<file path="src/rtl/lsu_pkg.sv">
// Shared types and helpers for the load/store unit: size encodings, FSM states,
// load extension, store merge and alignment check.
package lsu_pkg;

  localparam int XLEN   = 32;
  localparam int BYTE_W = 8;
  localparam int HALF_W = 2 * BYTE_W;

  typedef enum logic [1:0] {
    SZ_BYTE = 2'b00,
    SZ_HALF = 2'b01,
    SZ_WORD = 2'b10,
    SZ_RSVD = 2'b11
  } size_e;

  typedef enum logic [1:0] {
    IDLE,
    ACCESS,
    MERGE,
    RESP
  } state_e;

  // Reserved size behaves exactly like a word everywhere.
  function automatic logic is_sub_word(input size_e size);
    return (size == SZ_BYTE) || (size == SZ_HALF);
  endfunction

  function automatic logic [XLEN-1:0] extend(input logic [XLEN-1:0] data,
                                             input size_e           size,
                                             input logic            sgn);
    logic [XLEN-1:0] result;
    case (size)
      SZ_BYTE: result = {{(XLEN-BYTE_W){sgn & data[BYTE_W-1]}}, data[BYTE_W-1:0]};
      SZ_HALF: result = {{(XLEN-HALF_W){sgn & data[HALF_W-1]}}, data[HALF_W-1:0]};
      default: result = data;
    endcase
    return result;
  endfunction

  function automatic logic [XLEN-1:0] merge(input logic [XLEN-1:0] old_data,
                                            input logic [XLEN-1:0] wdata,
                                            input size_e           size);
    logic [XLEN-1:0] result;
    case (size)
      SZ_BYTE: result = {old_data[XLEN-1:BYTE_W], wdata[BYTE_W-1:0]};
      SZ_HALF: result = {old_data[XLEN-1:HALF_W], wdata[HALF_W-1:0]};
      default: result = wdata;
    endcase
    return result;
  endfunction

  function automatic logic misaligned(input logic [1:0] addr_lo, input size_e size);
    logic result;
    case (size)
      SZ_BYTE: result = 1'b0;
      SZ_HALF: result = addr_lo[0];
      default: result = |addr_lo;
    endcase
    return result;
  endfunction

endpackage

</file>
<file path="src/rtl/lsu_byte_lane.sv">
// Combinational data path of the load/store unit: size extraction with sign/zero
// extension for loads, and low byte/half replacement for read-modify-write stores.
module lsu_byte_lane
  import lsu_pkg::*;
(
  input  logic [XLEN-1:0] rdata,
  input  logic [XLEN-1:0] wdata,
  input  size_e           size,
  input  logic            sgn,
  output logic [XLEN-1:0] load_data,
  output logic [XLEN-1:0] merged_data
);

  assign load_data   = extend(rdata, size, sgn);
  assign merged_data = merge(rdata, wdata, size);

endmodule

</file>
<file path="src/rtl/load_store_unit.sv">
// Data-memory initiator: one load/store per transaction, read-modify-write for
// sub-word stores. Optional alignment checking is enabled by defining ALIGN_CHECK_EN.
module load_store_unit
  import lsu_pkg::*;
#(
  parameter int WIDTH     = 32,
  parameter int WIDTH_ADD = 32,
  parameter int BYTE      = 8
) (
  input  logic                 clk,
  input  logic                 rst,
  input  logic                 req_valid,
  output logic                 req_ready,
  input  logic                 req_write,
  input  logic [1:0]           req_size,
  input  logic                 req_signed,
  input  logic [WIDTH_ADD-1:0] req_addr,
  input  logic [WIDTH-1:0]     req_wdata,
  output logic                 resp_valid,
  output logic [WIDTH-1:0]     resp_rdata,
  output logic                 resp_err,
  output logic [WIDTH_ADD-1:0] mem_address,
  output logic [WIDTH-1:0]     mem_wdata,
  output logic                 mem_write_en,
  input  logic [WIDTH-1:0]     mem_rdata
);

  state_e               state, state_next;
  logic                 write_q;
  size_e                size_q;
  logic                 signed_q;
  logic [WIDTH_ADD-1:0] addr_q;
  logic [WIDTH-1:0]     wdata_q;
  logic [WIDTH-1:0]     rdata_q;
  logic [WIDTH-1:0]     merged_q;
  logic [WIDTH-1:0]     load_data;
  logic [WIDTH-1:0]     merged_data;
  logic                 accept;
  logic                 misaligned_in;

  assign accept = req_valid && req_ready;

`ifdef ALIGN_CHECK_EN
  logic err_q;

  assign misaligned_in = misaligned(req_addr[1:0], size_e'(req_size));
  assign resp_err      = resp_valid && err_q;

  always_ff @(posedge clk) begin
    if (rst)         err_q <= 1'b0;
    else if (accept) err_q <= misaligned_in;
  end
`else
  assign misaligned_in = 1'b0;
  assign resp_err      = 1'b0;
`endif

  lsu_byte_lane u_byte_lane (
    .rdata       (mem_rdata),
    .wdata       (wdata_q),
    .size        (size_q),
    .sgn         (signed_q),
    .load_data   (load_data),
    .merged_data (merged_data)
  );

  // NOTE: every register here is reset and updated with <= so all flops sample
  // the same pre-edge values; blocking assignments would create ordering races.
  always_ff @(posedge clk) begin
    if (rst) begin
      state    <= IDLE;
      write_q  <= 1'b0;
      size_q   <= SZ_BYTE;
      signed_q <= 1'b0;
      addr_q   <= '0;
      wdata_q  <= '0;
      rdata_q  <= '0;
      merged_q <= '0;
    end else begin
      state <= state_next;
      case (state)
        IDLE: begin
          if (accept) begin
            write_q  <= req_write;
            size_q   <= size_e'(req_size);
            signed_q <= req_signed;
            addr_q   <= req_addr;
            wdata_q  <= req_wdata;
            rdata_q  <= '0;
          end
        end
        ACCESS: begin
          if (!write_q) rdata_q  <= load_data;
          else          merged_q <= merged_data;
        end
        default: ;
      endcase
    end
  end

  // NOTE: every output and next-state signal gets a default first, so no path
  // through the case statement can infer a latch.
  always_comb begin
    state_next   = state;
    req_ready    = 1'b0;
    resp_valid   = 1'b0;
    mem_write_en = 1'b0;
    mem_wdata    = '0;
    case (state)
      IDLE: begin
        req_ready = 1'b1;
        if (req_valid) state_next = misaligned_in ? RESP : ACCESS;
      end
      ACCESS: begin
        if (!write_q) begin
          state_next = RESP;
        end else if (is_sub_word(size_q)) begin
          state_next = MERGE;
        end else begin
          mem_wdata    = wdata_q;
          mem_write_en = 1'b1;
          state_next   = RESP;
        end
      end
      MERGE: begin
        mem_wdata    = merged_q;
        mem_write_en = 1'b1;
        state_next   = RESP;
      end
      RESP: begin
        resp_valid = 1'b1;
        state_next = IDLE;
      end
      default: state_next = IDLE;
    endcase
  end

  // rdata_q is cleared on accept and only loaded for loads, so stores and
  // misaligned accesses return zero.
  assign mem_address = addr_q;
  assign resp_rdata  = resp_valid ? rdata_q : '0;

endmodule

</file>
<file path="config.mk">
export PLATFORM = ihp-sg13g2
export DESIGN_NAME = load_store_unit
export DESIGN_NICKNAME = d
export VERILOG_FILES = /design/src/rtl/lsu_pkg.sv /design/src/rtl/lsu_byte_lane.sv /design/src/rtl/load_store_unit.sv
export SDC_FILE = /design/constraint.sdc
export NUM_CORES = 1
export LEC_CHECK = 0
export ABC_AREA = 1
export ABC_CLOCK_PERIOD_IN_PS = 3100
export BUFFER_PORTS_ARGS = -buffer_cell sg13g2_buf_2
export CORE_MARGIN = 22
export CORE_UTILIZATION = 55
export CTS_CLUSTER_DIAMETER = 60
export CTS_CLUSTER_SIZE = 6
export DETAILED_ROUTE_END_ITERATION = 7
export HOLD_SLACK_MARGIN = 0.1
export PLACE_DENSITY = 0.93
export SKIP_CTS_REPAIR_TIMING = 1
export SYNTH_ARGS = -nofsm -noshare
export SYNTH_HDL_FRONTEND = slang
export SYNTH_HIERARCHICAL = 1
export SYNTH_SLANG_ARGS = --single-unit
</file>
<file path="constraint.sdc">
create_clock -name clk -period 3.1 [get_ports clk]
set_input_delay 0.155 -clock clk [delete_from_list [all_inputs] [get_ports clk]]
set_output_delay 0.155 -clock clk [all_outputs]
set_load 0.1 [all_outputs]
</file>
**Word level (Yosys, flattened, before mapping)**

Cells that the tools add are included.

- Multiplexer cells: 18
- Bitwise logic cells: 2
- Reductions and logical operators: 8
- Equality and inequality tests: 7

Operators with widths:

| operator | number |
|---|---|
| $pmux 32 s2 | 4 |
| $mux 32 | 5 |
| $pmux 2 s4 | 1 |
| $mux 1 | 6 |
| $ne 2x2->1 const B | 3 |
| $eq 2x1->1 const B | 2 |
| $eq 2x2->1 const B | 2 |
| $logic_not 2->1 | 2 |
| $reduce_and 2->1 | 2 |
| $reduce_and 3->1 | 1 |
| $and 1x1->1 | 2 |
| $mux 2 | 1 |
| $pmux 1 s2 | 1 |
| $reduce_bool 2->1 | 1 |
| $logic_and 1x1->1 | 1 |
| $logic_or 1x1->1 | 1 |

- Input port bits: 103
- Word-level logic and storage cells: 43
- Output and inout port bits: 100
- Bits in registers: 134

**Depth between registers and ports, before layout**

Gate-level depths: netlist of the first run.

- Word-level depth: 5
- Mapped depth: 10
- Mapped depth without buffers: 8

**Modules after synthesis**

The synthesis of the first run kept the hierarchy.

Modules (own cells, without submodules):

| module | area each (um^2) | cells each | seq. area each (um^2) | instances |
|---|---|---|---|---|
| load_store_unit | 11468.8 | 713 | 6564.5 | 1 |
| lsu_byte_lane | 1099.5 | 120 | 0.0 | 1 |

**Least setup slack after synthesis of the first run**

Ideal clock, no wire load.

- Path type: reg-to-output
- Start: register state[0]
- End: output mem_wdata[10]
- Required time: 2945 ps
- Arrival: 1457 ps
- Stages on the path, launching flop included: 10
- Path slack: 1488 ps
- Buffers on the path: 3
- Cell sequence: dfrbpq_1 > buf_8 > inv_2 > nor2_2 > inv_2 > nor2_2 > buf_8 > nand2_2 > buf_4 > o21ai_1

- Word-level cells in the longest chain between the ends: 2
- Elaborated cells between the ends (all ways): 3
- Classes of those cells: eq/ne (2); mux (1)

Ends and longest elaborated chain:

| what | RTL line | source |
|---|---|---|
| from (decl) | load_store_unit.sv:28 | `state_e state, state_next;` |
| from (signal assigned) | load_store_unit.sv:80 | `state <= state_next;` |
| $eq 2x2->1 or $eq 2x1->1 (tied branches) | load_store_unit.sv:109 | `case (state)` |
| $pmux 32 s2 (*) | load_store_unit.sv:109 |  |
| to (decl) | load_store_unit.sv:23 | `output logic [WIDTH-1:0] mem_wdata,` |

Mark *: on every way between the ends. The rest lies on a longest branch, timed or not.

**Worst setup path in the final report of the first run**

- Start: register state[0]
- End: output mem_wdata[28]

Same word-level chain as after synthesis.

==> impl_metrics.yaml, run 1 <==
run:
  max_cap_viol_count: 0
grt:
  antenna_found_initial: 0
  grt_pass1_wl_um: 46380
  first_global_vias: 6712
  grt.total_usage_pct: 10.51
  grt_max_degree: 17
  overflow: 0
worst_setup_path:
  worst-path-buf-inv: 5
  cp_top_family: "buffers and inverters"
  crit_arrival_ns: 1.95
  rr_worst_depth: 9
  cp.required_ns: 2.94
  slowest_delay_ns: 0.29
  critPathCapture: "mem_wdata[28]"
  regToRegSetupSlack_ns: 1.28
  worstSetupPathType: "reg -> out"
  crit_chain: "inv_2 -> nor2_2 -> inv_2 -> nor2_2 -> nand2_2 -> buf_1 -> buf_1 -> o21ai_1 -> buf_2"
  worstSetupEndpointType: "output port"
  timing.rr.start: "state[0]"
  worstSetupPathDepth: 9
  reg2reg_to: "wdata_q[5]"
  cp_max_fo: 8
  critical_path.startpoint: "state[0]"
  critical_path.slowest_cell: "dfrbpq_1"
  crit_path_start_kind: "register"
sta:
  rsz0062_at_grt: "false"
  holdWs_ns: 0.08770
  drv_fanout: 1
  setup_violations: 0
  worst_slew_pin_slew_ns: 0.2709
  drv_slew: 0
  fmax_mhz: 474.8
  layout_min_cycle_time_ns: 2.106
  finalHoldViolCount: 0
  slew_headroom_pct: 89.20
  fin_skew_ns: 0.01026
  fin_setup_tns_ns: 0
  fin_crit_sh_pct: 67.94
placed_design:
  gp_congestion: 0.5803
  place_area_mm2: 0.01521
  place_hpwl_um: 23720
  portBuffers: 201
power_and_ir_drop:
  switching_share_pct: 21.59
  p_int_uw: 4268
  p_per_area_mw_per_mm2: 300.1
  p_clk_share_pct: 40.0
  p_leak_uw: 0.4152
  p_switching_uw: 1175
  power_frac_comb_pct: 13.1
  ir_drop_uv: 5419
  pwr-share-seq_pct: 46.9
route:
  viasPerCell: 5.767
  metal4_length_um: 2584
  drtPass1Iterations: 4
  metal3_length_um: 13750
  drc: 0
  drt-initial-drc-count: 554
  wire_per_inst_um: 27.07
  vias: 7578
  ant_nets: 0
  wl_um: 35570
  wl_metal2_um: 19220
final_layout:
  layout.nets: 1413
  diodes: 0
  fillCellCount: 830
  area_delta_synth_final_pct: 44.30
  fin_area_mm2: 0.01814
  drive_gt1_share_pct: 19.94
run_status:
  violations: "max-fanout violations"
  status: "complete, but fails checks"
synthesis:
  synth.distinct_cells: 22
  synth_area_per_cell_um2: 15.09
  syn_area_mm2: 0.01257
  synth_warnings: 4
  ys_seq_area_share_pct: 52.23
  yosys_register_bits: 134
  syn_inst: 833
floorplan:
  die_w_um: 195.2
  core_area_mm2: 0.02222
  rows: 39
  start_util_pct: 56.57
  n_tap_cell: 0
  dieArea_mm2: 0.03809
  pin_count: 203
  die_y_um: 195.2
hold_path:
  hold_path_class: "in -> reg"
  whs_path_depth: 5
clock_tree:
  cts_sinks: 134
  clkTransAtPathRegs_ns: 0.03
  clk_path_buf_depth: 3
  cts_buffers: 49
  cts_tree: "done"
  cts_root_buffer: "buf_8"
  clock_latency_ns: 0.37
  cts_max_level: 5
[stage by stage]
stage	worst slack, ns	std cells	utilization [%]	total power [µW]
after floorplan	1.488	966	-	3024
after global placement	1.567	1174	68.46	3158
after detailed placement	1.475	1174	68.46	3177
after CTS	1.064	1229	75.38	5350
after global routing	0.8560	1314	81.63	5601
final	0.9937	1314	81.63	5443
[flip-flops by register name (all words and copies together), names as in the netlist]
| signal | flops |
|---|---|
| mem_address | 32 |
| merged_q | 32 |
| rdata_q | 32 |
| wdata_q | 32 |
| size_q | 2 |
| state | 2 |
| signed_q | 1 |
| write_q | 1 |
[cells in the final DEF (no fill, tap or decap), types with 5 or more instances in the layout]
cell type	n
dfrbpq_1	134
tiehi	134
nor2_1	64
nor2b_1	35
nand3_1	34
buf_2	201
inv_2	5
mux2_1	16
inv_1	85
dlygate4sd3_1	85
o21ai_1	139
nor2_2	5
buf_1	93
buf_8	33
nand4_1	30
nand2_1	97
a21oi_1	100
buf_16	16
[Yosys cell counts, drive strengths merged]
cell type | number | area [µm²]
dfrbpq | 134 | 6564
tielo | 1 | 7.258
tiehi | 1 | 7.258
nand2 | 99 | 725.8
nor4 | 1 | 10.89
nor2 | 69 | 518.9
inv | 84 | 466.3
nand2b | 1 | 9.072
buf | 86 | 820.1
nand4 | 30 | 326.6
nor3 | 3 | 27.22
mux2 | 16 | 290.3
a21oi | 100 | 907.2
nor2b | 35 | 317.5
nand3 | 34 | 308.4
o21ai | 139 | 1261
[cell families (layout without fill, tap and decap cells)]
family	after synthesis	after routing	share of synthesized area, %
simple gates	272	272	17.86
mux	16	16	2.310
other cells	2	135	0.1155
compound gates	239	239	17.25
flops	134	134	52.23
buf+inv	170	518	10.24
[power by group through the flow]
stage	Sequential (µW)	Combinational, µW	Clock, µW
detailed placement	2570	611	0
CTS	2550	620	2180
floorplan	2690	333	0
global placement	2560	597	0
global route	2560	763	2280
finish	2550	714	2180
[layout make-up]
cell class | instances | area (µm²) | share of cell area (%)
flip-flops and latches | 134 | 6565 | 36.19
clock inverters | 6 | 32.66 | 0.1801
clock buffers | 49 | 1504 | 8.293
repair buffers | 379 | 3886 | 21.43
tie cells | 135 | 979.8 | 5.402
inverters | 84 | 466.3 | 2.571
multi-input cells | 527 | 4703 | 25.93
[worst reg2reg max path: cells and delay by family, from the launching register on]
kind | cells | stage delay [ns]
buffers and inverters | 5 | 0.96
DFF | 1 | 0.29
and+or+nand+nor | 2 | 0.27
AOI/OAI and AO/OA | 2 | 0.17
[how the worst min path moves through the flow]
stage,from,to
floorplan,req_write,write_q
global placement,mem_address[11],mem_address[11]
detailed placement,mem_address[19],mem_address[19]
CTS,rst,rdata_q[11]
global route,mem_rdata[17],rdata_q[17]
finish,mem_rdata[12],merged_q[12]
[routing by layer]
metal	vias to the layer above	share of wire (%)	GRT usage (%)
Metal2	3520	54	27.77
Metal5	-	0.028	0
Metal3	393	39	15.39
Metal1	3663	-	-
Metal4	2	7.3	0.3590
Power figures use the tool's default switching activity.
==> run 2: changes to the inputs <==
- ABC_CLOCK_PERIOD_IN_PS: 3100 -> 1700
- CORE_UTILIZATION: 55 -> 49
- PLACE_DENSITY: 0.93 -> 0.88
- clock period: 3.1 -> 1.7 ns (I/O delays scaled with it)
==> run 2 against run 1 <==
  * The flow still finishes with violations (max-fanout violations)
  * Via count grew 1.4%
  * Worst setup slack got worse by 0.93 ns
  * Global-route usage down 0.78 points
  * Wire length rose by 2.5%
  * Largest power group unchanged
  * Critical path type is now reg -> reg
==> impl_metrics.yaml, run 2 (synthesized netlist as in run 1, its figures left out) <==
run_status:
  status: "complete, but fails checks"
  violations: "max-fanout violations"
final_layout:
  fillCellCount: 945
  area_delta_synth_final_pct: 57.92
  final_util_pct: 78.21
  layout_common_cells: "177 x buf_2, 139 x o21ai_1, 134 x tiehi"
  fin_area_mm2: 0.01985
  layout.nets: 1454
  drive_gt1_share_pct: 20.30
  mostFrequentLayoutCell: "buf_2"
  diodes: 0
worst_setup_path:
  critical_path.startpoint: "state[0]"
  crit_path_start_kind: "register"
  reg2reg_to: "rdata_q[3]"
  worstSetupPathType: "reg -> reg"
  critPathCapture: "rdata_q[3]"
  timing.rr.start: "state[0]"
  cp_max_fo: 8
  crit_arrival_ns: 1.88
  cp.required_ns: 1.94
  worstSetupEndpointType: "register"
  regToRegSetupSlack_ns: 0.06
  rr_worst_depth: 8
sta:
  finalHoldViolCount: 0
  layout_min_cycle_time_ns: 1.638
  fin_skew_ns: 0.006221
  drv_slew: 0
  fin_setup_tns_ns: 0
  fin_crit_sh_pct: 96.37
  drv_fanout: 1
  slew_headroom_pct: 89.03
  fmax_mhz: 610.4
  setup_violations: 0
  worst_slew_pin_slew_ns: 0.2750
grt:
  grt_pass1_wl_um: 46170
  groute.layer.metal4.usage_pct: 0.1383
  first_global_vias: 6665
  top_usage_layer: "Metal2"
  overflow: 0
  antenna_found_initial: 0
  grt_max_degree: 17
  grt_util_metal3_pct: 14.49
  use_metal2_pct: 25.55
  grt.total_usage_pct: 9.727
route:
  ant_nets: 0
  wl_um: 36450
  viasPerCell: 5.669
  drc: 0
  drt-initial-drc-count: 525
  vias: 7681
  drtPass1Iterations: 5
  wire_per_inst_um: 26.90
placed_design:
  gp_congestion: 0.5711
  place_area_mm2: 0.01649
  portBuffers: 201
  place_hpwl_um: 24850
power_and_ir_drop:
  p_leak_uw: 0.5602
  total_power_uw: 9981
  ir_drop_uv: 8547
  p_per_area_mw_per_mm2: 502.9
hold_path:
  min-delay-start: "mem_address[3]"
  hold_path_class: "reg -> reg"
clock_tree:
  clk_path_buf_depth: 3
  clock_latency_ns: 0.36
  cts_max_level: 5
  cts_root_buffer: "buf_8"
  clkTransAtPathRegs_ns: 0.03
  cts_tree: "done"
  cts_buffers: 49
  cts_sinks: 134
run:
  max_cap_viol_count: 0
floorplan:
  start_util_pct: 49.53
  core_area_mm2: 0.02538
  die_y_um: 204.2
  die_w_um: 204.2
  dieArea_mm2: 0.04168
  pin_count: 203
  n_tap_cell: 0
  rows: 42
-- run 2: metal layers --
| layer | share of wire (%) | up-vias | wire [µm] |
|---|---|---|---|
| Metal1 | - | 3757 | - |
| Metal2 | 54 | 3523 | 19500 |
| Metal3 | 38 | 401 | 13790 |
| Metal4 | 8.6 | 0 | 3151 |
| Metal5 | 0 | - | 0 |
-- run 2: power breakdown --
group | switching (µW) | internal [µW]
clock network | 1150 | 2790
logic | 888 | 489
registers | 88.7 | 4570
total | 2130 | 7850
-- run 2: how the worst min path moves through the flow --
stage	to	cells after the start
after floorplan	write_q	2
after global placement	mem_address[13]	2
after detailed placement	mem_address[13]	2
after CTS	rdata_q[0]	3
after global routing	wdata_q[23]	4
final	mem_address[3]	2
-- run 2: worst max-delay path, stage by stage, from the launching register on --
cell and delay [ns]:
dfrbpq_2 0.19, buf_1 0.13, nor2_2 0.08, nand2_1 0.13
buf_1 0.12, buf_1 0.19, nand3_1 0.16, a21oi_1 0.12
dlygate4sd3_1 0.41
-- run 2: final cells by class --
| type | count | area [µm²] | area share [%] |
|---|---|---|---|
| multi-input cells | 527 | 4703 | 23.70 |
| flip-flops and latches | 134 | 6568 | 33.09 |
| repair buffers | 420 | 5594 | 28.18 |
| inverters | 84 | 466.3 | 2.349 |
| clock buffers | 49 | 1504 | 7.578 |
| clock inverters | 6 | 32.66 | 0.1645 |
| tie cells | 135 | 979.8 | 4.936 |
-- run 2: per-stage QoR --
step,setup slack [ns],hold slack (ns),cells
global placement,0.2868,0.2742,1184
floorplan,0.1584,0.2008,966
finish,0.06164,0.2842,1355
detailed placement,0.2083,0.2761,1184
global route,-0.05350,0.2807,1355
CTS,-0.1860,-0.09888,1239
==> run 3: changes to the inputs <==
- BUFFER_PORTS_ARGS: -buffer_cell sg13g2_buf_2 -> unset
- CORE_UTILIZATION: 49 -> 55
- DONT_BUFFER_PORTS: unset -> 1
- PLACE_DENSITY: 0.88 -> 0.85
==> run 3 against run 2 <==
  * The flow still finishes with violations (max-fanout violations)
  * Clock skew is 0.0015 ns lower
  * Register-to-register slack gained 0.15 ns
  * Hold slack lost 0.16 ns
  * Clock-buffer cell count unchanged
  * Flip-flop and latch count unchanged
  * Via count decreased by 7.0%
  * Worst setup slack gained 0.016 ns
==> impl_metrics.yaml, run 3 (synthesized netlist as in run 1, its figures left out) <==
route:
  metal4_length_um: 2274
  wire_per_inst_um: 27.65
  drc: 0
  ant_nets: 0
  metal3_length_um: 12780
  top_layer_used: "Metal5"
  vias: 7144
  wl_um: 33630
  wl_metal2_um: 18540
  drtPass1Iterations: 5
  viasPerCell: 5.875
  drt-initial-drc-count: 544
floorplan:
  die_w_um: 195.2
  n_tap_cell: 0
  core_area_mm2: 0.02222
  rows: 39
  start_util_pct: 56.57
  die_y_um: 195.2
  pin_count: 203
  dieArea_mm2: 0.03809
final_layout:
  layout.nets: 1315
  regArea_mm2: 0.006565
  layout_common_cells: "139 x o21ai_1, 134 x dfrbpq_1, 134 x tiehi"
  drive_gt1_share_pct: 11.60
  mostFrequentLayoutCell: "o21ai_1"
  post_layout_nonfiller_instances: 1216
  fillCellCount: 824
  final_util_pct: 80.63
  diodes: 0
  multi_input_area_mm2: 0.004707
  area_delta_synth_final_pct: 42.54
grt:
  grt_pass1_wl_um: 44220
  grt_max_degree: 37
  first_global_vias: 6074
  antenna_found_initial: 0
  overflow: 0
  grt.total_usage_pct: 10.20
worst_setup_path:
  critical_path.slowest_cell: "dfrbpq_1"
  cp.required_ns: 1.62
  crit_chain: "buf_1 -> buf_1 -> nor2_2 -> buf_8 -> buf_1 -> nand2_1 -> o21ai_1 -> buf_8"
  crit_arrival_ns: 1.54
  crit_path_start_kind: "register"
  cp_max_fo: 8
  worstSetupEndpointType: "output port"
  worstSetupPathType: "reg -> out"
  regToRegSetupSlack_ns: 0.21
  slowest_delay_ns: 0.18
  crit_top_cell: "buf_1"
placed_design:
  gp_congestion: 0.5623
  place_hpwl_um: 23400
  portBuffers: 0
  placed_cells: 1056
clock_tree:
  clk_path_buf_depth: 3
  cts_max_level: 5
  cts_buffers: 49
  clkTransAtPathRegs_ns: 0.03
  cts_sinks: 134
  cts_tree: "done"
  cts_root_buffer: "buf_8"
  clock_latency_ns: 0.37
power_and_ir_drop:
  ir_drop_uv: 17420
  p_per_area_mw_per_mm2: 549.9
  p_leak_uw: 0.4389
  total_power_uw: 9852
sta:
  layout_min_cycle_time_ns: 1.622
  drv_fanout: 2
  setup_violations: 0
  fmax_mhz: 616.5
  fin_crit_sh_pct: 95.42
  drv_slew: 0
  fin_skew_ns: 0.004693
  finalHoldViolCount: 0
  worst_slew_pin_slew_ns: 0.7157
  slew_headroom_pct: 71.46
run_status:
  violations: "max-fanout violations"
  status: "complete, but fails checks"
run:
  max_cap_viol_count: 0
hold_path:
  hold_path_class: "in -> reg"
[run 3: cell count changes in the layout (fill, tap and decap cells not counted)]
| cell | before | now |
|---|---|---|
| buf_4 | 2 | 4 |
| buf_8 | 33 | 69 |
| buf_2 | 177 | 39 |
| buf_16 | 49 | 16 |
| nand2_2 | 2 | 3 |
| buf_1 | 103 | 99 |
| dfrbpq_2 | 2 | 0 |
| dfrbpq_1 | 132 | 134 |
| nand2_1 | 97 | 96 |
| dlygate4sd3_1 | 105 | 103 |
[run 3: where the power goes]
| group | internal, µW | total, µW | switching, µW |
|---|---|---|---|
| combinational | 393 | 971 | 578 |
| sequential | 4570 | 4920 | 352 |
| clock | 2800 | 3960 | 1170 |
| total | 7750 | 9850 | 2100 |
[run 3: critical path, delay by kind of cell, from the launching register on]
kind / cells / cell delay [ns]
buffers and inverters: 5 / 0.68
AND/OR/NAND/NOR: 2 / 0.21
flip-flops: 1 / 0.18
AO/OA/AOI/OAI: 1 / 0.10
[run 3: through the flow]
| step | instance area [µm²] | hold WS (ns) | setup WS (ns) | setup TNS (ns) |
|---|---|---|---|---|
| 2_1_floorplan | 13530 | 0.2008 | 0.1584 | 0 |
| 3_3_place_gp | 14650 | 0.1695 | 0.4232 | 0 |
| 3_5_place_dp | 14650 | 0.1685 | 0.3392 | 0 |
| 4_1_cts | 16190 | -0.2241 | -0.03007 | -0.2066 |
| 5_1_grt | 17920 | 0.1303 | -0.04840 | -0.1381 |
| 6_report | 17920 | 0.1270 | 0.07781 | 0 |
[run 3: worst paths after layout]
check,endpoint,from,depth (start not counted)
setup / recovery,mem_wdata[18],state[0],8
hold / removal,rdata_q[31],mem_rdata[7],7
setup reg to reg,rdata_q[10],size_q[1],6
hold reg to reg,merged_q[2],wdata_q[2],2
[run 3: area by class of cell]
cell class                      count  share of cell area [%]
Timing Repair Buffer              281                   20.44
Inverter                           84                   2.603
Clock buffer                       49                   8.396
Tie cell                          135                   5.469
Sequential cell                   134                   36.64
Clock inverter                      6                  0.1823
Multi-Input combinational cell    527                   26.27
[run 3: per-layer routing]
metal   vias to the layer above  global-route usage [%]
Metal1                     3477                       -
Metal2                     3298                   27.54
Metal3                      362                   14.67
Metal4                        7                 0.09266
Metal5                        -                       0
